[src/rtl/seq_adder_pkg.sv]
// Shared types and sizing helpers for the sequential ripple adder.
package seq_adder_pkg;

    typedef enum logic [1:0] {
        IDLE,
        RUN,
        DONE
    } state_e;

    localparam int unsigned DEFAULT_WIDTH = 8;
    localparam int unsigned DEFAULT_SLICE = 2;

    function automatic int unsigned num_slices(input int unsigned width, input int unsigned slice);
        int unsigned n;
        n = width / slice;
        return (n < 1) ? 1 : n;
    endfunction

    function automatic int unsigned idx_width(input int unsigned width, input int unsigned slice);
        int unsigned w;
        w = $clog2(num_slices(width, slice));
        return (w < 1) ? 1 : w;
    endfunction

endpackage

[src/rtl/adder_slice.sv]
// Combinational SLICE-bit ripple of full adders; also exposes the carry into
// the top bit so the caller can derive signed overflow.
module adder_slice #(
    parameter int unsigned SLICE = 2
) (
    input  logic [SLICE-1:0] a,
    input  logic [SLICE-1:0] b,
    input  logic             cin,
    output logic [SLICE-1:0] s,
    output logic             cout,
    output logic             c_msb_in
);

    always_comb begin : ripple
        logic [SLICE:0] c;
        s    = '0;
        c    = '0;
        c[0] = cin;
        for (int unsigned i = 0; i < SLICE; i++) begin
            s[i]   = a[i] ^ b[i] ^ c[i];
            c[i+1] = (a[i] & b[i]) | (c[i] & (a[i] ^ b[i]));
        end
        cout     = c[SLICE];
        c_msb_in = c[SLICE-1];
    end

endmodule

[src/rtl/seq_ripple_adder.sv]
// Multi-cycle adder/subtractor: one SLICE-bit slice per clock, carry held in a
// register between slices. Macro SEQ_RIPPLE_ADDER_OVF_EN adds the ovf port.
module seq_ripple_adder
    import seq_adder_pkg::*;
#(
    parameter int unsigned WIDTH = DEFAULT_WIDTH,
    parameter int unsigned SLICE = DEFAULT_SLICE
) (
    input  logic             clock,
    input  logic             reset,
    input  logic             in_valid,
    output logic             in_ready,
    input  logic [WIDTH-1:0] a,
    input  logic [WIDTH-1:0] b,
    input  logic             sub,
    output logic             out_valid,
    input  logic             out_ready,
    output logic [WIDTH-1:0] sum,
    output logic             cout
`ifdef SEQ_RIPPLE_ADDER_OVF_EN
    ,
    output logic             ovf
`endif
);

    localparam int unsigned NUM_SLICES = num_slices(WIDTH, SLICE);
    localparam int unsigned IDX_W      = idx_width(WIDTH, SLICE);
    localparam logic [IDX_W-1:0] LAST_IDX = IDX_W'(NUM_SLICES - 1);

    state_e             state_q, state_d;
    logic [WIDTH-1:0]   op_a_q, op_a_d;
    logic [WIDTH-1:0]   op_b_q, op_b_d;
    logic [WIDTH-1:0]   sum_q, sum_d;
    logic [IDX_W-1:0]   idx_q, idx_d;
    logic               carry_q, carry_d;
    logic               cout_q, cout_d;
`ifdef SEQ_RIPPLE_ADDER_OVF_EN
    logic               ovf_q, ovf_d;
`endif

    logic [SLICE-1:0]   sl_s;
    logic               sl_cout;
    logic               sl_c_msb;

    // Subtraction is a + ~b + 1: the inverted b is stored and carry seeded with sub.
    adder_slice #(
        .SLICE (SLICE)
    ) u_slice (
        .a        (op_a_q[idx_q*SLICE +: SLICE]),
        .b        (op_b_q[idx_q*SLICE +: SLICE]),
        .cin      (carry_q),
        .s        (sl_s),
        .cout     (sl_cout),
        .c_msb_in (sl_c_msb)
    );

    always_comb begin
        state_d = state_q;
        op_a_d  = op_a_q;
        op_b_d  = op_b_q;
        sum_d   = sum_q;
        idx_d   = idx_q;
        carry_d = carry_q;
        cout_d  = cout_q;
`ifdef SEQ_RIPPLE_ADDER_OVF_EN
        ovf_d   = ovf_q;
`endif
        case (state_q)
            IDLE: begin
                if (in_valid) begin
                    op_a_d  = a;
                    op_b_d  = sub ? ~b : b;
                    carry_d = sub;
                    idx_d   = '0;
                    sum_d   = '0;
                    state_d = RUN;
                end
            end
            RUN: begin
                sum_d[idx_q*SLICE +: SLICE] = sl_s;
                carry_d = sl_cout;
                if (idx_q == LAST_IDX) begin
                    cout_d  = sl_cout;
`ifdef SEQ_RIPPLE_ADDER_OVF_EN
                    ovf_d   = sl_c_msb ^ sl_cout;
`endif
                    state_d = DONE;
                end else begin
                    idx_d = idx_q + 1'b1;
                end
            end
            DONE: begin
                if (out_ready) state_d = IDLE;
            end
            default: state_d = IDLE;
        endcase
    end

    always_ff @(posedge clock) begin
        if (reset) begin
            state_q <= IDLE;
            op_a_q  <= '0;
            op_b_q  <= '0;
            sum_q   <= '0;
            idx_q   <= '0;
            carry_q <= 1'b0;
            cout_q  <= 1'b0;
`ifdef SEQ_RIPPLE_ADDER_OVF_EN
            ovf_q   <= 1'b0;
`endif
        end else begin
            state_q <= state_d;
            op_a_q  <= op_a_d;
            op_b_q  <= op_b_d;
            sum_q   <= sum_d;
            idx_q   <= idx_d;
            carry_q <= carry_d;
            cout_q  <= cout_d;
`ifdef SEQ_RIPPLE_ADDER_OVF_EN
            ovf_q   <= ovf_d;
`endif
        end
    end

    assign in_ready  = (state_q == IDLE);
    assign out_valid = (state_q == DONE);
    assign sum       = sum_q;
    assign cout      = cout_q;
`ifdef SEQ_RIPPLE_ADDER_OVF_EN
    assign ovf       = ovf_q;
`else
    logic unused_sl_c_msb;
    assign unused_sl_c_msb = sl_c_msb;
`endif

endmodule

[config.mk]
export PLATFORM = asap7
export DESIGN_NAME = seq_ripple_adder
export DESIGN_NICKNAME = d
export VERILOG_FILES = /design/src/rtl/seq_adder_pkg.sv /design/src/rtl/adder_slice.sv /design/src/rtl/seq_ripple_adder.sv
export SDC_FILE = /design/constraint.sdc
export NUM_CORES = 1
export LEC_CHECK = 0
export BUFFER_PORTS_ARGS = -buffer_cell BUFx2_ASAP7_75t_R
export CAP_MARGIN = 20
export CORE_UTILIZATION = 40
export CORNER = TC
export CTS_CLUSTER_DIAMETER = 8
export CTS_CLUSTER_SIZE = 14
export DETAILED_ROUTE_END_ITERATION = 10
export GPL_TIMING_DRIVEN = 0
export PLACE_DENSITY_LB_ADDON = 0.05
export SLEW_MARGIN = 15
export SYNTH_ARGS = -nofsm -noshare
export SYNTH_HDL_FRONTEND = slang
export SYNTH_SLANG_ARGS = --single-unit
[constraint.sdc]
# times in ps, capacitances in fF
create_clock -name clock -period 360 [get_ports clock]
set_input_delay 54 -clock clock [delete_from_list [all_inputs] [get_ports clock]]
set_output_delay 54 -clock clock [all_outputs]
set_load 1 [all_outputs]
==> impl_metrics.tcl, run 1 <==
set metrics [dict create \
    place_hpwl_microns 310 \
    tightest_slew_ps 71.4 \
    totalNegativeSetupSlack_ps 0 \
    finalCritPeriodShare_pct 94.7 \
    crit_type "register to register" \
    first_pass_iters 4 \
    drc 0 \
    hold_path.class "primary input to register" \
    gr-total-overflow 0 \
    gp_congestion 0.508 \
    power_leakage_nw 22.2 \
    vias_per_cell 5.91 \
    grt_pass1_vias 1611 \
    slew_viol_final 0 \
    drtAntennaViolNets 0 \
    wl_per_cell_microns 1.56 \
    critPathLaunchType "register" \
    area_growth_pct 20.2 \
    track_usage_pct 6.08 \
    antenna_cells 0 \
    avgSynthCellArea_sq_um 0.131 \
    total_power_mw 0.228 \
    critPathMaxFanout 10 \
    clk_latency_ps 49 \
    initial_utilization_pct 41.2 \
    peakVddDrop_mv 1.64 \
    first_iter_violations 23 \
    grt_max_degree 11 \
    critical_path_arrival_ps 378 \
    yosysWarnings 1 \
    syn_area_sq_um 22.0 \
    dieWidth_microns 9.42 \
    root_buffer "BUFx2" \
    core_area_sq_um 53.5 \
    synth_xor_area_share_pct 5.82 \
    setup_viol 0 \
    status "completed" \
    io_pins 32 \
    numCtsBuffers 5 \
    period_minus_slack_ps 341 \
    dp_cells 251 \
    yosysSeqAreaShare_pct 39.7 \
    ctsHoldBuffers 0 \
    synth_nets 191 \
    num_rows 27 \
    final_cells 259 \
    maxCapViolations 0 \
    hold_ws_ps 21.3 \
    p_per_area_nw_per_um2 8600 \
    dieArea_sq_um 88.8 \
    synthSimpleGateAreaFrac_pct 18.1 \
    htree_levels 2 \
    cp-end-kind "register" \
    ys_types 26 \
    crit_required_ps 397 \
    final_nets 227 \
    worst_clock_skew_ps 3.70 \
    grt_pass1_wl_microns 684 \
    ys_seq_elements 30 \
    worst_slew_margin_rel_pct 77.7 \
    post-route-util_pct 49.5 \
    synth_compound_area_share_pct 24.2 \
    wl_microns 404 \
    final_hold_viol_count 0 \
    drive_gt1_share_pct 46.3 \
    num-fill-cells 301 \
    rsz0062_at_grt "false" \
    synth_cells 168 \
    synth_comb_area_leader "compound AO/OA/AOI/OAI gates" \
    synthAdderAreaFrac_pct 1.85 \
    cts_tree "done" \
    cts_sinks 30 \
    die_h_microns 9.42 \
    cts.clk_slew.worst_paths_ps 28 \
    max_clock_freq_ghz 2.93 \
    portBuffers 29 \
    post_cts_resized 0 \
    post-cts-setup-buffers 0 \
    vias 1530 \
    clockBufferDepth 2 \
]
-- metal layers --
metal / vias up / GRT usage [%] / wire, microns
M2: 814 / 12.3 / 161
M6: 0 / 0 / 0
M7: - / 0 / 0
M5: 0 / 1.90 / 14
M4: 19 / 2.98 / 31
M3: 61 / 12.3 / 197
M1: 636 / - / -
-- cell families after synthesis --
group,count (synthesis)
adder cells (fa/ha/maj),2
buffers and inverters,36
XOR/XNOR,8
flip-flops,30
AND/OR/NAND/NOR,45
AO/OA/AOI/OAI,47
-- synthesized netlist by cell type --
| cell type | count | share of area [%] |
|---|---|---|
| AO21x1 | 7 | 2.8 |
| OR3x1 | 2 | 0.79 |
| INVx4 | 1 | 0.40 |
| BUFx2 | 7 | 2.3 |
| NOR2x1 | 8 | 3.2 |
| OA21x2 | 6 | 2.8 |
| AND4x1 | 3 | 1.4 |
| AND3x1 | 3 | 1.2 |
| AND2x2 | 6 | 2.4 |
| AOI21x1 | 1 | 0.53 |
| FAx1 | 2 | 1.9 |
| XNOR2x2 | 3 | 2.2 |
| AOI221x1 | 1 | 0.93 |
| NAND2x1 | 19 | 7.5 |
| INVx1 | 23 | 4.6 |
| AO32x1 | 8 | 4.2 |
| OA211x2 | 22 | 12 |
| OR4x1 | 1 | 0.46 |
| BUFx12f | 1 | 1.2 |
| OR2x2 | 3 | 1.2 |
| AOI211x1 | 1 | 0.79 |
| OAI21x1 | 1 | 0.53 |
| BUFx6f | 1 | 0.66 |
| DFFHQNx1 | 30 | 40 |
| XOR2x2 | 5 | 3.6 |
| BUFx3 | 3 | 1.2 |
-- cell usage in the layout, fill, tap and decap left out, types with 2 or more instances in the layout --
cell type,n
OR3x1,2
XNOR2x2,3
NOR2x1,8
BUFx2,42
INVx1,23
AND4x1,3
NAND2x1,19
DFFHQNx1,30
OA21x2,6
FAx1,2
OR2x2,3
XOR2x2,5
BUFx3,3
OA211x2,22
AND2x2,6
AO32x1,8
AND3x1,3
AO21x1,7
-- report_power, final --
part	leakage [nW]	total, mW	internal (mW)	switching [mW]
combinational	14.6	0.0501	0.0272	0.0228
clock	0.853	0.0672	0.0334	0.0338
sequential	6.72	0.110	0.106	0.00424
total	22.2	0.228	0.167	0.0609
-- stage by stage --
step,setup WS (ps),area (sq um)
after global placement,19.6,25.7
final,19.1,26.5
after floorplan,42.1,22.0
after CTS,18.7,26.5
after global routing,6.53,26.5
after detailed placement,18.4,25.7
-- critical path, cell delays in order, from the launching register on --
cell and delay [ps]:
DFFHQNx1 68, BUFx2 40, OA211x2 44, INVx1 9, OA21x2 25, FAx1 26, FAx1 60, NOR2x1 26
AO32x1 31
-- worst paths after layout --
| check | start | to | slack (ps) | cells after the start |
|---|---|---|---|---|
| worst max register to register | idx_q[1] | sum[5] | 19 | 8 |
| worst min register to register | sum[4] | sum[4] | 67 | 2 |
| worst min-delay path | reset | state_q[1] | 21 | 2 |
| worst max-delay path | idx_q[1] | sum[5] | 19 | 8 |
-- flip-flops by register name, indices dropped and copies added, names as in the netlist --
register and count:
carry_q 1, cout 1, idx_q 2, sum 8
op_a_q 8, op_b_q 8, state_q 2
-- cell type report --
class	instances	area (sq um)	area share (%)
Clock buffer	8	0.758	2.86
Timing Repair Buffer	29	2.11	7.98
Tap cell	54	1.57	5.94
Buffer	12	1.18	4.46
Multi-Input combinational cell	102	11.0	41.6
Sequential cell	30	8.75	33.0
Inverter	24	1.09	4.13
Power figures use the tool's default switching activity.
==> run 2: changes to the inputs <==
--- a/config.mk
+++ b/config.mk
@@ -13,8 +13,10 @@
 export CTS_CLUSTER_SIZE = 14
 export DETAILED_ROUTE_END_ITERATION = 10
 export GPL_TIMING_DRIVEN = 0
-export PLACE_DENSITY_LB_ADDON = 0.05
+export PLACE_DENSITY = 0.71
 export SLEW_MARGIN = 15
 export SYNTH_ARGS = -nofsm -noshare
 export SYNTH_HDL_FRONTEND = slang
+export SYNTH_HIERARCHICAL = 1
+export SYNTH_MINIMUM_KEEP_SIZE = 0
 export SYNTH_SLANG_ARGS = --single-unit
==> run 2 against run 1 <==
Total power increased by 1.3%. Design area increased by 2.4%. Sequential share of layout area decreased by 0.78 points. Hold slack got worse by 8.6 ps. Register-to-register slack got worse by 4 ps. Die area decreased by 0.25%.
==> impl_metrics.tcl, run 2 <==
set metrics [dict create \
    reg2reg_to "sum[3]" \
    synth_nets 194 \
    ys_types 25 \
    max_clock_freq_ghz 2.90 \
    worstPathCellList "BUFx3 > OA211x2 > AO21x1 > FAx1 > INVx3 > FAx1 > INVx3 > AND2x4 > AO32x1" \
    initial_utilization_pct 41.0 \
    multi_input_comb_area_sq_um 10.8 \
    antenna_cells 0 \
    critical_path_arrival_ps 383 \
    slew_viol_final 0 \
    critPathLaunchType "register" \
    p_per_area_nw_per_um2 8500 \
    final_cells 269 \
    post-route-util_pct 50.7 \
    grt_pass1_wl_microns 654 \
    portBuffers 30 \
    root_buffer "BUFx2" \
    syn_area_sq_um 22.0 \
    hold_path.class "primary input to register" \
    yosys.area.top_type "DFFHQNx1" \
    drc 0 \
    num_rows 27 \
    min_path_cells 2 \
    critPathBufInv 3 \
    vias 1582 \
    critPathMaxFanout 10 \
    place_hpwl_microns 291 \
    clk_latency_ps 50 \
    rsz0062_at_grt "false" \
    synthTopCellsByCount "30 x DFFHQNx1, 23 x INVx1, 23 x OA211x2, 20 x NAND2x1, 9 x AO21x1" \
    final_hold_viol_count 0 \
    gr-total-overflow 0 \
    area_growth_pct 23.5 \
    worst_clock_skew_ps 4.41 \
    grt_pass1_vias 1479 \
    cpLargestDelayFamily "adder cells" \
    ctsHoldBuffers 0 \
    drive_gt1_share_pct 48.4 \
    first_pass_iters 3 \
    cts.clk_slew.worst_paths_ps 30 \
    yosysMostFrequentCell "DFFHQNx1" \
    regArea_sq_um 8.75 \
    dieArea_sq_um 88.6 \
    period_minus_slack_ps 345 \
    crit-reg2reg-launch "idx_q[1]" \
    synthArstFlopShare_pct 0 \
    rrSetupSlack_ps 15 \
    final_design_area_no_fill_sq_um 27.1 \
    core_area_sq_um 53.5 \
    final_nets 237 \
    min_from "reset" \
    grt_max_degree 11 \
    vias_per_cell 5.88 \
    worst-r2r-cell-count 9 \
    ys_seq_elements 30 \
    io_pins 32 \
    setup_viol 0 \
    worst_slew_margin_rel_pct 80.2 \
    final_common_cell "BUFx2" \
    wl_per_cell_microns 1.50 \
    totalNegativeSetupSlack_ps 0 \
    drtAntennaViolNets 0 \
    peakVddDrop_mv 1.58 \
    die_h_microns 9.41 \
    synth_area_leaders "DFFHQNx1 40%, OA211x2 12%, NAND2x1 8.0%" \
    clockBufferDepth 2 \
    min_to "state_q[1]" \
    cts_sinks 30 \
    cp-end-kind "register" \
    maxCapViolations 0 \
    status "completed" \
    yosys_most_used_dff "DFFHQNx1" \
    htree_levels 2 \
    gp_congestion 0.529 \
    finalCritPeriodShare_pct 95.8 \
    dieWidth_microns 9.41 \
    synth_cells 171 \
    track_usage_pct 5.95 \
    cts_tree "done" \
    crit_required_ps 398 \
    yosysSeqAreaShare_pct 39.8 \
    wl_microns 403 \
    yosysWarnings 33 \
    crit_path_max_incr_delay_ps 69 \
    avgSynthCellArea_sq_um 0.128 \
    final_cell_mix "42 x BUFx2, 30 x DFFHQNx1, 23 x INVx1, 23 x OA211x2, 20 x NAND2x1" \
    slowest_stage "DFFHQNx1" \
    tightest_slew_ps 63.2 \
    num-fill-cells 294 \
    crit_type "register to register" \
    dp_cells 255 \
    power_leakage_nw 24.1 \
    yosys.area.top_type_share_pct 39.8 \
    first_iter_violations 27 \
    numCtsBuffers 5 \
    postPlaceCellArea_sq_um 25.7 \
]
## run 2: cell types whose count changed after synthesis, moves of 2 or more
cell    delta
INVx3      +4
OA21x2     -5
AO21x1     +2
OR2x2      +2
## run 2: final cells by class
class | count | area share (%)
flip-flops and latches | 30 | 32.2
repair buffers | 36 | 9.94
plain buffers | 12 | 4.25
multi-input cells | 101 | 40.0
clock buffers | 8 | 2.79
inverters | 28 | 5.00
well taps | 54 | 5.80
## run 2: what timing repair did
action	CTS	global route
setup buffers	1	4
cloned	0	1
pin swaps	1	2
endpoints found under the setup margin	1	4
gates resized for setup	1	3
## run 2: metrics by stage
stage          total power, mW  worst slack, ps  hold slack, ps
2_1_floorplan            0.156             16.9            48.7
3_3_place_gp             0.166          -0.0259            66.8
3_5_place_dp             0.166            -1.82            67.0
4_1_cts                  0.230             4.75            12.9
5_1_grt                  0.237            0.674            10.6
6_report                 0.231             15.3            12.7
## run 2: per-layer routing
layer  GRT usage (%)  routed length [microns]
M2              13.1                      166
M3              10.9                      176
M4              3.45                       48
M5              1.75                       11
M6                 0                        0
M7                 0                        0
## run 2: power by group
group	switching (mW)	total, mW	internal [mW]
Clock	0.0338	0.0672	0.0334
Sequential	0.00354	0.110	0.106
Combinational	0.0249	0.0536	0.0287
## run 2: cells by family after synthesis
logic type / share of synthesized area [%]
buffers and inverters: 11.1
and+or+nand+nor: 19.7
AOI/OAI and AO/OA: 21.7
adders and majority gates: 1.86
DFF: 39.8
xor gates and xnor gates: 5.84
## run 2: how the worst max path moves through the flow
stage	slack (ps)	start	depth (start not counted)	to
after floorplan	17	idx_q[1]	10	sum[7]
after global placement	-0.03	idx_q[1]	10	sum[7]
after detailed placement	-2	idx_q[1]	10	sum[7]
after CTS	5	idx_q[1]	10	sum[3]
after global routing	0.7	idx_q[1]	9	sum[3]
final	15	idx_q[1]	9	sum[3]
==> run 3: changes to the inputs <==
--- a/config.mk
+++ b/config.mk
@@ -7,11 +7,13 @@
 export LEC_CHECK = 0
 export BUFFER_PORTS_ARGS = -buffer_cell BUFx2_ASAP7_75t_R
 export CAP_MARGIN = 20
+export CORE_ASPECT_RATIO = 0.75
 export CORE_UTILIZATION = 40
 export CORNER = TC
 export CTS_CLUSTER_DIAMETER = 8
 export CTS_CLUSTER_SIZE = 14
 export DETAILED_ROUTE_END_ITERATION = 10
+export GPL_ROUTABILITY_DRIVEN = 0
 export GPL_TIMING_DRIVEN = 0
 export PLACE_DENSITY = 0.71
 export SLEW_MARGIN = 15
==> run 3 against run 2 <==
Via count decreased by 0.82%. Worst setup slack got worse by 3.7 ps. Die area increased by 0.36%. First-iteration DRC count increased by 100%. Combinational power decreased by 3%. Maximum frequency decreased by 1.1%. Critical path type unchanged. Routed wire length decreased by 1.7%. Total power decreased by 0.76%. Design area decreased by 2.3%. Sequential share of layout area increased by 0.76 points. Register-to-register slack got worse by 4 ps.
==> impl_metrics.tcl, run 3 (synthesis gave the netlist of run 2 again) <==
set metrics [dict create \
    status "completed" \
    final_common_cell "BUFx2" \
    tightest_slew_ps 63.9 \
    final_nets 233 \
    ctsHoldBuffers 0 \
    root_buffer "BUFx2" \
    initial_utilization_pct 41.5 \
    first_iter_violations 55 \
    period_minus_slack_ps 348 \
    total_power_mw 0.229 \
    peakVddDrop_mv 2.49 \
    hold_path.class "primary input to register" \
    setup_ws_ps 11.5 \
    final_hold_viol_count 0 \
    rsz0062_at_grt "false" \
    slowest_stage "DFFHQNx1" \
    totalNegativeSetupSlack_ps 0 \
    wl_per_cell_microns 1.54 \
    dieWidth_microns 10.6 \
    rrSetupSlack_ps 12 \
    portBuffers 30 \
    crit_path_max_incr_delay_ps 68 \
    post-place-ws_ps -2.05 \
    hold_ws_ps 13.6 \
    wl_microns 396 \
    setup_viol 0 \
    num_rows 23 \
    core_area_sq_um 53.0 \
    numCtsBuffers 5 \
    first_pass_iters 4 \
    vias 1569 \
    cts.clk_slew.worst_paths_ps 30 \
    antenna_cells 0 \
    clockBufferDepth 2 \
    max_clock_freq_ghz 2.87 \
    place_hpwl_microns 296 \
    track_usage_pct 5.94 \
    drive_gt1_share_pct 47.4 \
    critical_path_arrival_ps 386 \
    maxCapViolations 0 \
    worstPathCellList "BUFx6f > NAND2x1 > OA211x2 > AO21x1 > FAx1 > INVx3 > FAx1 > INVx3 > AND2x2 > AO32x1" \
    power_leakage_nw 23.3 \
    top_layer "M5" \
    dr_wl_m4_microns 48 \
    grt_pass1_wl_microns 658 \
    vias_per_cell 6.11 \
    io_pins 32 \
    gr-total-overflow 0 \
    final_cells 257 \
    slew_viol_final 0 \
    dieArea_sq_um 88.9 \
    die_h_microns 8.42 \
    area_growth_pct 20.6 \
    cp-end-kind "register" \
    cts_sinks 30 \
    wl_m2_microns 167 \
    clk_latency_ps 51 \
    num-fill-cells 314 \
    critPathLaunchType "register" \
    grt_max_degree 11 \
    finalCritPeriodShare_pct 96.8 \
    dp_cells 247 \
    worst_clock_skew_ps 4.23 \
    htree_levels 2 \
    p_per_area_nw_per_um2 8640 \
    m3_length_microns 164 \
    drtAntennaViolNets 0 \
    final_cell_mix "41 x BUFx2, 30 x DFFHQNx1, 23 x INVx1, 23 x OA211x2, 20 x NAND2x1" \
    critPathMaxFanout 7 \
    grt_pass1_vias 1566 \
    crit_type "register to register" \
    cts_tree "done" \
    worst_slew_margin_rel_pct 80.0 \
    crit_required_ps 398 \
    drc 0 \
]
[run 3: cell types whose count changed in the layout (fill, tap and decap cells not counted)]
cell | before | now
AND2x4 | 2 | 1
BUFx2 | 42 | 41
BUFx3 | 9 | 6
AND2x2 | 4 | 5
[run 3: final timing paths]
path / from / to / depth (start not counted)
worst min-delay path: reset / state_q[1] / 2
worst min register to register: sum[6] / sum[6] / 2
worst max register to register: idx_q[1] / sum[3] / 10
worst max-delay path: idx_q[1] / sum[3] / 10
[run 3: power breakdown]
group	internal (mW)	switching, mW
registers	0.106	0.00360
logic	0.0278	0.0242
clock network	0.0334	0.0336
[run 3: cell type report]
cell class                      count  area, sq um  share of cell area [%]
Buffer                             12         1.15                    4.35
Multi-Input combinational cell    101         10.8                    40.7
Tap cell                           46         1.34                    5.06
Sequential cell                    30         8.75                    33.0
Timing Repair Buffer               32         2.36                    8.91
Inverter                           28         1.36                    5.12
Clock buffer                        8        0.758                    2.86
[run 3: worst max-delay path, delay by kind of cell (launching register included)]
family	cells	cell delay, ps
adder cells (fa/ha/maj)	2	94
AO/OA/AOI/OAI	3	88
flip-flops	1	68
buffers and inverters	3	52
AND/OR/NAND/NOR	2	33
[run 3: metrics by stage]
stage	area, sq um	util, %
after floorplan	22.0	-
after global placement	25.5	48.1
after detailed placement	25.5	48.1
after CTS	26.4	49.8
after global routing	26.5	50.0
final	26.5	50.0
[run 3: timing repair]
item,4_1_cts,5_1_grt
setup endpoints to repair,2,4
hold endpoints to repair,0,0
resized for setup,1,2
cloned,0,0
setup buffers,1,1
pin swaps,1,2
[run 3: routing by layer]
metal / up-vias / GRT usage [%]
M7: - / 0
M6: 0 / 0
M5: 0 / 2.53
M4: 18 / 3.11
M3: 98 / 10.7
M2: 808 / 13.0
M1: 645 / -
